`src/rtl/divider_pkg.sv`:
```
// Shared types for the iterative 32-bit divider: operation codes, FSM states
// and small helpers that decode the operation.
package divider_pkg;

  localparam int WIDTH = 32;

  typedef enum logic [1:0] {
    DIV  = 2'b00,
    DIVU = 2'b01,
    REM  = 2'b10,
    REMU = 2'b11
  } op_t;

  typedef enum logic [1:0] {
    IDLE = 2'b00,
    CALC = 2'b01,
    FIX  = 2'b10,
    DONE = 2'b11
  } state_t;

  // DIV and REM treat operands as two's complement; the U variants do not.
  function automatic logic is_signed_op(input logic [1:0] op);
    return ~op[0];
  endfunction

  // REM and REMU return the remainder; DIV and DIVU return the quotient.
  function automatic logic is_rem_op(input logic [1:0] op);
    return op[1];
  endfunction

endpackage

```
`src/rtl/divider_adder.sv`:
```
// Plain 32-bit ripple adder with carry in/out; the divider feeds it an
// inverted divisor with cin=1 to form a trial subtraction.
module divider_adder (
  input  logic [31:0] x,
  input  logic [31:0] y,
  input  logic        cin,
  output logic [31:0] sum,
  output logic        cout
);

  logic [32:0] total;

  assign total = {1'b0, x} + {1'b0, y} + {32'd0, cin};
  assign sum   = total[31:0];
  assign cout  = total[32];

endmodule

```
`src/rtl/divider.sv`:
```
// Iterative restoring radix-2 divider for RISC-V style DIV/DIVU/REM/REMU.
// Operands are reduced to magnitudes on capture, 32 CALC steps build the
// quotient and remainder, and FIX restores the signs before DONE.
module divider
  import divider_pkg::*;
(
  input  logic        clk,
  input  logic        rst,
  input  logic        start,
  input  logic [1:0]  op,
  input  logic [31:0] a,
  input  logic [31:0] b,
  output logic        busy,
  output logic        done,
  output logic [31:0] result
);

  state_t      state;
  state_t      state_nxt;
  op_t         op_q;
  logic [31:0] quo_q;
  logic [31:0] rem_q;
  logic [31:0] div_q;
  logic        neg_quo_q;
  logic        neg_rem_q;
  logic [4:0]  count_q;
  logic [31:0] result_q;

  logic        in_signed;
  logic        div_zero;
  logic        overflow;
  logic [31:0] mag_a;
  logic [31:0] mag_b;

  logic [31:0] shifted;
  logic [31:0] trial_sum;
  logic        trial_cout;
  logic        take;
  logic [31:0] fixed_quo;
  logic [31:0] fixed_rem;

  // Decode the operands presented at start; only used while IDLE accepts.
  always_comb begin
    in_signed = is_signed_op(op);
    div_zero  = (b == 32'd0);
    overflow  = in_signed && (a == 32'h8000_0000) && (b == 32'hFFFF_FFFF);
    mag_a     = (in_signed && a[31]) ? (32'd0 - a) : a;
    mag_b     = (in_signed && b[31]) ? (32'd0 - b) : b;
  end

  // The shifted partial remainder is 33 bits wide: its top bit is rem_q[31].
  // The difference always fits in 32 bits because the partial remainder is
  // below twice the divisor, so the step is kept when that top bit or the
  // adder carry shows the subtraction did not borrow.
  assign shifted = {rem_q[30:0], quo_q[31]};

  divider_adder u_adder (
    .x    (shifted),
    .y    (~div_q),
    .cin  (1'b1),
    .sum  (trial_sum),
    .cout (trial_cout)
  );

  assign take      = rem_q[31] | trial_cout;
  assign fixed_quo = neg_quo_q ? (32'd0 - quo_q) : quo_q;
  assign fixed_rem = neg_rem_q ? (32'd0 - rem_q) : rem_q;

  // State register.
  always_ff @(posedge clk) begin
    if (rst) state <= IDLE;
    else     state <= state_nxt;
  end

  // Next-state logic: special cases skip straight to DONE.
  always_comb begin
    state_nxt = state;
    case (state)
      IDLE: if (start) state_nxt = (div_zero || overflow) ? DONE : CALC;
      CALC: if (count_q == 5'd31) state_nxt = FIX;
      FIX:  state_nxt = DONE;
      DONE: state_nxt = IDLE;
      default: state_nxt = IDLE;
    endcase
  end

  // Datapath: operand capture, one restoring step per CALC cycle, sign fix.
  always_ff @(posedge clk) begin
    if (rst) begin
      op_q      <= DIV;
      quo_q     <= 32'd0;
      rem_q     <= 32'd0;
      div_q     <= 32'd0;
      neg_quo_q <= 1'b0;
      neg_rem_q <= 1'b0;
      count_q   <= 5'd0;
      result_q  <= 32'd0;
    end else begin
      case (state)
        IDLE: begin
          if (start) begin
            op_q      <= op_t'(op);
            quo_q     <= mag_a;
            rem_q     <= 32'd0;
            div_q     <= mag_b;
            neg_quo_q <= in_signed && (a[31] ^ b[31]);
            neg_rem_q <= in_signed && a[31];
            count_q   <= 5'd0;
            if (div_zero)
              result_q <= is_rem_op(op) ? a : 32'hFFFF_FFFF;
            else if (overflow)
              result_q <= is_rem_op(op) ? 32'd0 : 32'h8000_0000;
          end
        end
        CALC: begin
          rem_q   <= take ? trial_sum : shifted;
          quo_q   <= {quo_q[30:0], take};
          count_q <= count_q + 5'd1;
        end
        FIX: begin
          result_q <= is_rem_op(op_q) ? fixed_rem : fixed_quo;
        end
        default: ;
      endcase
    end
  end

  assign busy   = (state != IDLE);
  assign done   = (state == DONE);
  assign result = result_q;

endmodule

```
`config.mk`:
```
export PLATFORM = asap7
export DESIGN_NAME = divider
export DESIGN_NICKNAME = d
export VERILOG_FILES = /design/src/rtl/divider_pkg.sv /design/src/rtl/divider_adder.sv /design/src/rtl/divider.sv
export SDC_FILE = /design/constraint.sdc
export NUM_CORES = 1
export LEC_CHECK = 0
export BUFFER_PORTS_ARGS = -buffer_cell BUFx2_ASAP7_75t_R
export CORE_MARGIN = 1
export CORE_UTILIZATION = 55
export CORNER = TC
export CTS_BUF_LIST = BUFx16f_ASAP7_75t_R
export DETAILED_ROUTE_END_ITERATION = 16
export PLACE_DENSITY_LB_ADDON = 0.1
export SLEW_MARGIN = 20
export SYNTH_ARGS = -nofsm -noshare
export SYNTH_HDL_FRONTEND = slang
export SYNTH_SLANG_ARGS = --single-unit
```
`constraint.sdc`:
```
# times in ps, capacitances in fF
create_clock -name clk -period 1170 [get_ports clk]
set_input_delay 58.5 -clock clk [delete_from_list [all_inputs] [get_ports clk]]
set_output_delay 58.5 -clock clk [all_outputs]
set_load 5 [all_outputs]
```
==> results of run 1 <==
-- final cells by class --
class / count / area (µm²) / area share (%)
multi-input cells: 1128 / 124 / 66.2
flip-flops and latches: 138 / 40.2 / 21.4
repair buffers: 109 / 8.05 / 4.29
clock buffers: 19 / 6.09 / 3.25
inverters: 100 / 4.39 / 2.34
well taps: 132 / 3.85 / 2.05
clock inverters: 13 / 0.875 / 0.466
-- worst max-delay path, delay by kind of cell (launching register included) --
family	cells	cell delay [ps]
compound gates	4	179
buf+inv	2	124
flops	1	93
simple gates	2	63
-- kinds of logic (layout without fill, tap and decap cells) --
logic type,Yosys count,in the layout
simple gates,432,432
xor+xnor,165,165
fa+ha+maj,17,17
buf+inv,204,241
compound gates,514,514
flops,138,138
-- cells in the mapped netlist --
library cell	number
AO21x1_ASAP7_75t_R	145
DFFHQNx1_ASAP7_75t_R	138
XNOR2x2_ASAP7_75t_R	113
OA21x2_ASAP7_75t_R	107
INVx1_ASAP7_75t_R	100
BUFx2_ASAP7_75t_R	99
AND2x2_ASAP7_75t_R	95
OA211x2_ASAP7_75t_R	90
OR3x1_ASAP7_75t_R	78
AND3x1_ASAP7_75t_R	63
NAND2x1_ASAP7_75t_R	60
XOR2x2_ASAP7_75t_R	52
OR2x2_ASAP7_75t_R	47
AO32x1_ASAP7_75t_R	44
OAI21x1_ASAP7_75t_R	42
AND4x1_ASAP7_75t_R	29
AOI21x1_ASAP7_75t_R	26
NOR2x1_ASAP7_75t_R	25
OAI22x1_ASAP7_75t_R	18
MAJx2_ASAP7_75t_R	16
OR4x1_ASAP7_75t_R	14
AO221x1_ASAP7_75t_R	11
AO22x1_ASAP7_75t_R	11
AND5x1_ASAP7_75t_R	8
OR5x1_ASAP7_75t_R	8
OA22x2_ASAP7_75t_R	6
AOI211x1_ASAP7_75t_R	4
AOI221x1_ASAP7_75t_R	3
BUFx3_ASAP7_75t_R	3
AO31x2_ASAP7_75t_R	2
AOI22x1_ASAP7_75t_R	2
BUFx6f_ASAP7_75t_R	2
OA31x2_ASAP7_75t_R	2
OR3x2_ASAP7_75t_R	2
AND2x4_ASAP7_75t_R	1
FAx1_ASAP7_75t_R	1
NAND2x2_ASAP7_75t_R	1
NOR3x1_ASAP7_75t_R	1
OA222x2_ASAP7_75t_R	1
-- power groups by stage --
stage	Sequential [mW]	Clock (mW)	Combinational [mW]
floorplan	0.171	0	0.138
global placement	0.178	0	0.152
detailed placement	0.178	0	0.153
CTS	0.174	0.183	0.154
global route	0.176	0.188	0.161
finish	0.175	0.182	0.155
-- routing by layer --
layer | vias to the layer above | track usage, % | routed length (µm)
M6 | 0 | 0 | 0
M5 | 0 | 2.78 | 96
M3 | 957 | 25.0 | 2010
M4 | 96 | 3.84 | 543
M2 | 7808 | 34.7 | 1800
M1 | 5326 | - | -
M7 | - | 0 | 0
-- state kept, by name, indices dropped and copies added, names as in the netlist --
name	cells
div_q	32
quo_q	32
rem_q	32
result	32
count_q	5
state	2
neg_quo_q	1
neg_rem_q	1
op_q	1
-- layout by cell type (no fill, tap or decap), drive strengths merged, types with 3 or more instances in the layout --
cell type,n
AND2,96
AND3,63
AND4,29
AND5,8
AO21,145
AO22,11
AO221,11
AO32,44
AOI21,26
AOI211,4
AOI221,3
BUF,128
DFFHQN,138
INV,113
MAJ,16
NAND2,61
NOR2,25
OA21,107
OA211,90
OA22,6
OAI21,42
OAI22,18
OR2,47
OR3,80
OR4,14
OR5,8
XNOR2,113
XOR2,52
-- final timing paths --
check | cells past startpoint | slack, ps | to | from
worst max register to register | 8 | 619 | quo_q[19] | state[0]
worst min-delay path | 3 | 33 | div_q[26] | b[26]
worst max-delay path | 8 | 619 | quo_q[19] | state[0]
worst min register to register | 2 | 65 | result[30] | result[30]
==> metrics, run 1 <==
outcome=finished clean; XOR/XNOR Fraction of Synth Area=between 10 and 15%; width of the die=between 15 and 20 µm; Diodes inserted=0; CP required=1218 ps; dominant combinational cell family by area after synthesis=compound AO/OA/AOI/OAI gates; startpoint type of the worst setup path=register; worst path setup slack after routing=between 600 and 700 ps; proportion of power drawn by the clock network=35.6%; global route overflow=0; arrival time worst endpoint=between 500 and 600 ps; maximum clock rate=1820 MHz; deepest level of the CTS H-tree=4; Resize count post-CTS=0; final cell area excluding filler cells=approximately 190 µm²; total of endpoints with negative setup slack in the final report=0; die height=between 15 and 20 µm; Final Core Density=roughly 60%; register clock-pin slew on the reported worst setup and hold paths=12 ps; share of final-layout standard cells stronger than drive strength 1=between 40% and 50%; class of the tightest hold or removal check=input port to register; worst hold slack=approximately 33 ps; internal power summed over all cells=between 300 and 400 µW; part of the total power dissipated in sequential elements=approximately a third; global-route wire length before repair=between 6000 and 7000 µm; buffers inserted during post-CTS setup optimization=0; Final Power=between 500 and 600 µW; slew at the pin closest to its max-slew limit=between 200 and 250 ps; Area contributors post-synth=DFFHQNx1_ASAP7_75t_R, XNOR2x2_ASAP7_75t_R, AO21x1_ASAP7_75t_R, OA21x2_ASAP7_75t_R, OA211x2_ASAP7_75t_R; count of fill cells added during filler insertion=1787; cell with the biggest individual delay on the critical path=OA21x2_ASAP7_75t_R; portion of the post-synthesis area used by sequential elements=roughly 23%; length of the first detailed-routing pass in iterations=4; pin count of the biggest net entering global routing=between 80 and 90; cell count after synthesis=approximately 1.5k; synthesis-stage register bit count=approximately 140; dominant cell type by area after synthesis=DFFHQNx1_ASAP7_75t_R; overall routing resource usage=roughly 14%; net switching fraction of the power=a little under a third; sum of negative setup slack=0 ps; adder and majority gate portion of the synthesized area=under 10%; per-cell via count in the routed design=slightly below 9; iteration-0 DRC count of the detailed router=370; largest voltage drop on the vdd net=1.56 mV; worst-path maximum fanout=53; area fraction in compound gates after synthesis=between 30% and 40%; Final Hold Violating Endpoints=0; proportion of netlist area held by the largest area contributor=between 20% and 30%; layout-stage area growth over the synthesis result=6.29%; clock tree from TritonCTS=done; post-DP HPWL=between 3000 and 4000 µm; Top Ports=around 100; maximum buffer depth of the clock tree=2; max-slew headroom at the worst pin=between 20% and 30%; Remaining DRCs=0; I/O Buffers=between 100 and 150; Die Area=slightly below 400 µm²; final period utilization=around 47%; number of hold buffers added after CTS=0; via count of the first global-routing pass=between 10k and 15k; weighted congestion reported at the end of routability-driven placement=approximately 0.63; final critical delay including setup and external delays=between 500 and 600 ps; peak per-stage delay on the critical path=95 ps; TritonCTS Buffers=17; buffer type at the clock tree root=BUFx16f_ASAP7_75t_R; total nets after synthesis=1540; Num Clock Sinks=138; fin. max-slew vios=0; type of destination of the critical path=register; net switching power of the design=161 µW; Routed WL=about 4400 µm; Yosys warning count=1; Placed Cells incl. Taps=~1.6k; critical path cell sequence=INVx1, OA21x2, NAND2x1, BUFx3, OA21x2, AO21x1, OA21x2, NOR2x1; combinational share of power=30.2%; simple logic cell fraction of the synthesized area=between 20% and 30%; number of standard cells in the layout, taps in and fillers out=1639; # Max-Cap Violations=0; placeable core region=~320 µm²; RSZ-0062 raised after global routing=no; Detail Route Antenna Nets=0; Area after DPL=between 150 and 200 µm²; average size of a mapped cell=roughly 0.12 µm²; unique cell type count in the Yosys netlist=39; Initial Utilization=approximately 55%; Leakage=approximately 190 nW; crit path kind=register to register; vias post-DR=14.2k; number of rows in the core area=66; wire length per cell after detailed routing=about 2.7 µm; Worst path most repeated cell=OA21x2_ASAP7_75t_R; number of nets at the end of the flow=~1.6k; total power divided by cell area=approximately 2700 mW/mm²; insertion delay of the later-clocked pin in the worst-skew pair=between 60 and 70 ps; cell area after synthesis=around 180 µm²; final worst clock skew=6.40 ps; dpl ws=608 ps
Power figures use the tool's default switching activity.
==> inputs of run 2 (changes only) <==
==> constraint.sdc (replaced) <==
# times in ps, capacitances in fF
create_clock -name clk -period 520 [get_ports clk]
set_input_delay 26 -clock clk [delete_from_list [all_inputs] [get_ports clk]]
set_output_delay 26 -clock clk [all_outputs]
set_load 5 [all_outputs]
==> metrics, run 2 (same netlist as run 1, synthesis figures left out) <==
cell with the biggest individual delay on the critical path=DFFHQNx1_ASAP7_75t_R (was OA21x2_ASAP7_75t_R); worst reg2reg startpoint=div_q[0] (was state[0]); overall routing resource usage=13.9% (was 13.6%); cell type group with the largest total delay on the critical path=compound AO/OA/AOI/OAI gates (unchanged); vias post-DR=14.3k (was 14.2k); Reg-to-Reg End=rem_q[25] (was quo_q[19]); share of final-layout standard cells stronger than drive strength 1=45.6% (was 44.8%); CP startpoint=div_q[0] (was state[0]); total of endpoints with negative setup slack in the final report=0 (unchanged); number of nets at the end of the flow=1584 (was 1564); clock tree from TritonCTS=done (unchanged); pin count of the biggest net entering global routing=54 (was 87); CP required=566 ps (was 1218 ps); Diodes inserted=0 (unchanged); Critical Path End=rem_q[25] (was quo_q[19]); length of the first detailed-routing pass in iterations=4 (unchanged); weighted congestion reported at the end of routability-driven placement=0.626 (was 0.627); Die Area=397 µm² (unchanged); global-route wire length before repair=6780 µm (was 6650 µm); number of rows in the core area=66 (unchanged); critical path cell sequence=INVx1, AND2x2, FAx1, MAJx2, OA211x2, OA31x2, OA211x2, OA211x2, NOR2x1, BUFx3, AO32x1, AO21x1 (was INVx1, OA21x2, NAND2x1, BUFx3, OA21x2, AO21x1, OA21x2, NOR2x1); max-slew headroom at the worst pin=27.7% (was 22.6%); final worst clock skew=8.15 ps (was 6.40 ps); insertion delay of the later-clocked pin in the worst-skew pair=63 ps (was 62 ps); per-cell via count in the routed design=8.59 (was 8.66); Final Hold Violating Endpoints=0 (unchanged); via count of the first global-routing pass=12.1k (was 12.2k); final period utilization=91.5% (was 47.1%); total power divided by cell area=6260 mW/mm² (was 2730 mW/mm²); worst path setup slack after routing=44.3 ps (was 619 ps); wire length per cell after detailed routing=2.75 µm (was 2.71 µm); post-DP HPWL=3460 µm (was 3390 µm); register clock-pin slew on the reported worst setup and hold paths=13 ps (was 12 ps); final critical delay including setup and external delays=476 ps (was 551 ps); most frequent cells in the layout=AO21x1_ASAP7_75t_R, DFFHQNx1_ASAP7_75t_R, XNOR2x2_ASAP7_75t_R (unchanged); I/O Buffers=102 (unchanged); number of stages on the worst setup path=12 (was 8); slew at the pin closest to its max-slew limit=231 ps (was 248 ps); largest voltage drop on the vdd net=3.85 mV (was 1.56 mV); # Max-Cap Violations=0 (unchanged); Routed WL=4560 µm (was 4450 µm); buffer type at the clock tree root=BUFx16f_ASAP7_75t_R (unchanged); arrival time worst endpoint=522 ps (was 598 ps); RSZ-0062 raised after global routing=no (unchanged); logic depth of the worst register-to-register path=12 (was 8); Leakage=189 nW (was 185 nW); layout-stage area growth over the synthesis result=8.42% (was 6.29%); Initial Utilization=55.5% (unchanged); fin. max-slew vios=0 (unchanged); class of the tightest hold or removal check=input port to register (unchanged); peak per-stage delay on the critical path=59 ps (was 95 ps); TritonCTS Buffers=17 (unchanged); startpoint type of the worst setup path=register (unchanged); outcome=finished clean (unchanged); sum of negative setup slack=0 ps (unchanged); deepest level of the CTS H-tree=4 (unchanged); Detail Route Antenna Nets=0 (unchanged); most frequent standard cell in the layout excluding fill and tap cells=AO21x1_ASAP7_75t_R (unchanged); Area after DPL=182 µm² (was 181 µm²); worst-path maximum fanout=28 (was 53); Num Clock Sinks=138 (unchanged); Final Core Density=60.1% (was 58.9%); internal reg-to-reg setup slack=44 ps (was 619 ps); number of standard cells in the layout, taps in and fillers out=1659 (was 1639); buffers inserted during post-CTS setup optimization=0 (unchanged); Resize count post-CTS=0 (unchanged); global route overflow=0 (unchanged); placeable core region=319 µm² (unchanged); Remaining DRCs=0 (unchanged); iteration-0 DRC count of the detailed router=447 (was 370); type of destination of the critical path=register (unchanged); Top Ports=103 (unchanged); dpl ws=37.3 ps (was 608 ps); final cell area excluding filler cells=192 µm² (was 188 µm²); maximum buffer depth of the clock tree=2 (unchanged); crit path kind=register to register (unchanged); Worst path most repeated cell=OA211x2_ASAP7_75t_R (was OA21x2_ASAP7_75t_R); Crit path buffers/inverters=2 (unchanged); width of the die=19.9 µm (unchanged); count of fill cells added during filler insertion=1739 (was 1787); maximum clock rate=2100 MHz (was 1820 MHz); die height=19.9 µm (unchanged); Placed Cells incl. Taps=1621 (was 1607)
[run 2: layer usage]
layer / routed length, µm / global-route usage [%] / vias to the layer above
M1: - / - / 5366
M7: 0 / 0 / -
M2: 1800 / 35.2 / 7797
M4: 629 / 5.33 / 91
M3: 2050 / 25.3 / 996
M5: 78 / 2.42 / 4
M6: 3 / 0 / 0
[run 2: final cells by class]
class                           instances  area [µm²]  area share (%)
Multi-Input combinational cell       1128         124            64.9
Sequential cell                       138        40.2            21.0
Timing Repair Buffer                  129        9.77            5.10
Clock buffer                           20        6.42            3.35
Inverter                              100        4.39            2.29
Tap cell                              132        3.85            2.01
Clock inverter                         12        2.60            1.36
[run 2: report_power, final]
part | switching [mW] | leakage, nW | total, mW | internal [mW]
Clock | 0.176 | 11.9 | 0.454 | 0.278
Sequential | 0.0394 | 30.8 | 0.392 | 0.353
Combinational | 0.173 | 147 | 0.353 | 0.181
Total | 0.388 | 189 | 1.20 | 0.811
[run 2: tightest hold or removal path, delay by kind of cell]
family,cells,cell delay (ps)
buffers and inverters,1,21
AO/OA/AOI/OAI,2,19
AND/OR/NAND/NOR,1,17
[run 2: per-stage QoR]
stage	total power, mW	hold WS (ps)
2_1_floorplan	0.695	44.2
4_1_cts	1.20	6.45
3_3_place_gp	0.746	63.6
6_report	1.20	9.34
3_5_place_dp	0.749	63.9
5_1_grt	1.23	7.88
[run 2: worst min-delay path by stage]
stage	endpoint	from	cells past startpoint	slack [ps]
floorplan	div_q[20]	b[20]	2	44
global placement	result[30]	result[30]	2	64
detailed placement	result[30]	result[30]	2	64
CTS	quo_q[7]	a[7]	4	6
global route	quo_q[28]	a[28]	3	8
finish	quo_q[7]	a[7]	4	9
[run 2: repair_timing]
action	in CTS	in global routing
setup endpoints to repair	0	0
hold endpoints to repair	6	0
hold buffers	6	0
==> inputs of run 3 (changes only) <==
--- a/config.mk
+++ b/config.mk
@@ -15,4 +15,6 @@
 export SLEW_MARGIN = 20
 export SYNTH_ARGS = -nofsm -noshare
 export SYNTH_HDL_FRONTEND = slang
+export SYNTH_HIERARCHICAL = 1
+export SYNTH_MINIMUM_KEEP_SIZE = 0
 export SYNTH_SLANG_ARGS = --single-unit
==> metrics, run 3 <==
Placed Cells incl. Taps=1678 (was 1621); fin. max-slew vios=0 (unchanged); Detail Route Antenna Nets=0 (unchanged); routed length on M4=394 µm (was 629 µm); clock tree from TritonCTS=done (unchanged); worst hold slack=8.25 ps (was 9.34 ps); buffer type at the clock tree root=BUFx16f_ASAP7_75t_R (unchanged); final worst clock skew=6.71 ps (was 8.15 ps); overall routing resource usage=12.6% (was 13.9%); type of destination of the critical path=register (unchanged); maximum clock rate=1960 MHz (was 2100 MHz); Top FF cell, synth=DFFHQNx1_ASAP7_75t_R (unchanged); synthesis-stage register bit count=138 (unchanged); slew at the pin closest to its max-slew limit=202 ps (was 231 ps); largest voltage drop on the vdd net=4.04 mV (was 3.85 mV); cell count after synthesis=1523 (was 1470); global-route wire length before repair=6600 µm (was 6780 µm); post-DP HPWL=3240 µm (was 3460 µm); total power divided by cell area=6560 mW/mm² (was 6260 mW/mm²); Final Hold Violating Endpoints=0 (unchanged); Die Area=408 µm² (was 397 µm²); layout-stage area growth over the synthesis result=7.64% (was 8.42%); share of final-layout standard cells stronger than drive strength 1=44.8% (was 45.6%); number of rows in the core area=67 (was 66); maximum buffer depth of the clock tree=2 (unchanged); Remaining DRCs=0 (unchanged); total length of routed M3 wires=2220 µm (was 2050 µm); final period utilization=98.0% (was 91.5%); total of endpoints with negative setup slack in the final report=0 (unchanged); net switching fraction of the power=33.5% (was 32.4%); total nets after synthesis=1594 (was 1540); length of the first detailed-routing pass in iterations=4 (unchanged); # Max-Cap Violations=0 (unchanged); Diodes inserted=0 (unchanged); unique cell type count in the Yosys netlist=43 (was 39); I/O Buffers=102 (unchanged); crit path kind=register to register (unchanged); insertion delay of the later-clocked pin in the worst-skew pair=62 ps (was 63 ps); Yosys warning count=33 (was 1); Final Core Density=59.8% (was 60.1%); TritonCTS Buffers=17 (unchanged); Leakage=198 nW (was 189 nW); deepest level of the CTS H-tree=4 (unchanged); register clock-pin slew on the reported worst setup and hold paths=13 ps (about the same); Num Clock Sinks=138 (unchanged); via count of the first global-routing pass=12.9k (was 12.1k); critical path cell sequence=INVx2, FAx1, INVx1, FAx1, INVx1, MAJx2, OA211x2, OA21x2, AO221x1, AO21x1, AO21x1, INVx2, NAND2x2, BUFx6f, AO21x1, AO32x1, AND2x2 (was INVx1, AND2x2, FAx1, MAJx2, OA211x2, OA31x2, OA211x2, OA211x2, NOR2x1, BUFx3, AO32x1, AO21x1); Initial Utilization=55.6% (was 55.5%); final critical delay including setup and external delays=510 ps (was 476 ps); number of standard cells in the layout, taps in and fillers out=1723 (was 1659); internal power summed over all cells=857 µW (was 811 µW); startpoint type of the worst setup path=register (unchanged); most frequent standard cell in the layout excluding fill and tap cells=AO21x1_ASAP7_75t_R (unchanged); routed length on M2=1640 µm (was 1800 µm); vias post-DR=14.7k (was 14.3k); most frequent cells in the layout=AO21x1_ASAP7_75t_R, DFFHQNx1_ASAP7_75t_R, AND2x2_ASAP7_75t_R (was AO21x1_ASAP7_75t_R, DFFHQNx1_ASAP7_75t_R, XNOR2x2_ASAP7_75t_R); placeable core region=328 µm² (was 319 µm²); class of the tightest hold or removal check=input port to register (unchanged); global route overflow=0 (unchanged); die height=20.2 µm (was 19.9 µm); wire length per cell after detailed routing=2.55 µm (was 2.75 µm); top cells by instance count after synthesis=AO21x1_ASAP7_75t_R, DFFHQNx1_ASAP7_75t_R, AND2x2_ASAP7_75t_R (was AO21x1_ASAP7_75t_R, DFFHQNx1_ASAP7_75t_R, XNOR2x2_ASAP7_75t_R); Routed WL=4390 µm (was 4560 µm); cell with the biggest individual delay on the critical path=DFFHQNx1_ASAP7_75t_R (unchanged); internal reg-to-reg setup slack=10 ps (was 44 ps); part of the total power dissipated in sequential elements=30.5% (was 32.7%); max-slew headroom at the worst pin=36.8% (was 27.7%); peak per-stage delay on the critical path=57 ps (was 59 ps); worst-path maximum fanout=8 (was 28); net switching power of the design=431 µW (was 388 µW); arrival time worst endpoint=562 ps (was 522 ps); iteration-0 DRC count of the detailed router=422 (was 447); Worst path most repeated cell=AO21x1_ASAP7_75t_R (was OA211x2_ASAP7_75t_R); most common cell in the netlist=AO21x1_ASAP7_75t_R (unchanged); proportion of power drawn by the clock network=29.1% (was 37.9%); pin count of the biggest net entering global routing=62 (was 54); dominant cell type by area after synthesis=DFFHQNx1_ASAP7_75t_R (unchanged); Final Power=1.29 mW (was 1.20 mW); outcome=finished clean (unchanged); width of the die=20.2 µm (was 19.9 µm); portion of the post-synthesis area used by sequential elements=22.1% (was 22.8%); sum of negative setup slack=0 ps (unchanged); CP required=573 ps (was 566 ps); count of fill cells added during filler insertion=1871 (was 1739); proportion of netlist area held by the largest area contributor=22.1% (was 22.8%); share of synthesized flip-flops with an asynchronous set or reset=0% (unchanged); number of nets at the end of the flow=1647 (was 1584); Area contributors post-synth=DFFHQNx1_ASAP7_75t_R, XOR2x2_ASAP7_75t_R, AO21x1_ASAP7_75t_R, XNOR2x2_ASAP7_75t_R, AND2x2_ASAP7_75t_R (was DFFHQNx1_ASAP7_75t_R, XNOR2x2_ASAP7_75t_R, AO21x1_ASAP7_75t_R, OA21x2_ASAP7_75t_R, OA211x2_ASAP7_75t_R); per-cell via count in the routed design=8.52 (was 8.59); Top Ports=103 (unchanged); RSZ-0062 raised after global routing=yes (was no); weighted congestion reported at the end of routability-driven placement=0.624 (was 0.626); cell area after synthesis=182 µm² (was 177 µm²); average size of a mapped cell=0.120 µm² (about the same); combinational share of power=40.4% (was 29.5%)
[run 3: cell types whose count changed in the layout (fill, tap and decap cells not counted), moves of 24 or more]
cell,previous run,this run
AND2x2_ASAP7_75t_R,95,127
AND3x1_ASAP7_75t_R,63,112
OA21x2_ASAP7_75t_R,107,83
OR3x1_ASAP7_75t_R,78,50
XNOR2x2_ASAP7_75t_R,113,74
XOR2x2_ASAP7_75t_R,52,95
[run 3: per-stage QoR]
step | instance area (µm²) | setup slack (ps)
floorplan | 182 | 10.7
finish | 196 | 10.2
detailed placement | 188 | 6.53
CTS | 195 | 4.53
global placement | 188 | 13.5
global route | 196 | -1.69
[run 3: critical path: cells and delay by family (launching register included)]
kind,cells,cell delay [ps]
simple gates,2,46
compound gates,7,201
fa+ha+maj,3,85
buf+inv,5,106
flops,1,57
[run 3: routing by layer]
metal  part of all wire (%)  track usage [%]  up-vias
M7                        0                0        -
M6                        0                0        0
M5                      2.9             3.33        0
M4                      9.0             2.76      105
M3                       51             26.3      926
M2                       37             28.5     8056
M1                        -                -     5588
[run 3: final timing paths]
path | from | endpoint | cells past startpoint
worst max register to register | quo_q[31] | rem_q[29] | 17
worst min-delay path | b[0] | div_q[0] | 2
worst min register to register | result[8] | result[8] | 1
worst max-delay path | quo_q[31] | rem_q[29] | 17
[run 3: repair_timing]
action,in CTS,in global routing
setup endpoints to repair,0,33
hold buffers,2,0
hold endpoints to repair,2,0
gates resized for setup,0,19
setup buffers,0,4
[run 3: cell type report]
type	count	area, µm²	share of cell area, %
Multi-Input combinational cell	1180	130	66.1
Sequential cell	138	40.2	20.5
Timing Repair Buffer	144	11.9	6.04
Clock buffer	17	5.45	2.78
Inverter	94	4.17	2.12
Tap cell	134	3.91	1.99
Clock inverter	15	0.860	0.438
Tie cell	1	0.0437	0.0223
[run 3: logic make-up after synthesis]
kind of cell / count (synthesis) / synth area share [%]
AOI/OAI and AO/OA: 449 / 27.1
buffers and inverters: 204 / 6.79
DFF: 138 / 22.1
adders and majority gates: 35 / 2.60
other: 1 / 0.0240
and+or+nand+nor: 527 / 26.6
xor gates and xnor gates: 169 / 14.9
[run 3: power by group through the flow]
stage          Sequential, mW  Combinational, mW  Clock (mW)
2_1_floorplan           0.386              0.451           0
3_3_place_gp            0.400              0.498           0
3_5_place_dp            0.401              0.501           0
4_1_cts                 0.393              0.502       0.375
5_1_grt                 0.395              0.538       0.386
6_report                0.392              0.521       0.375
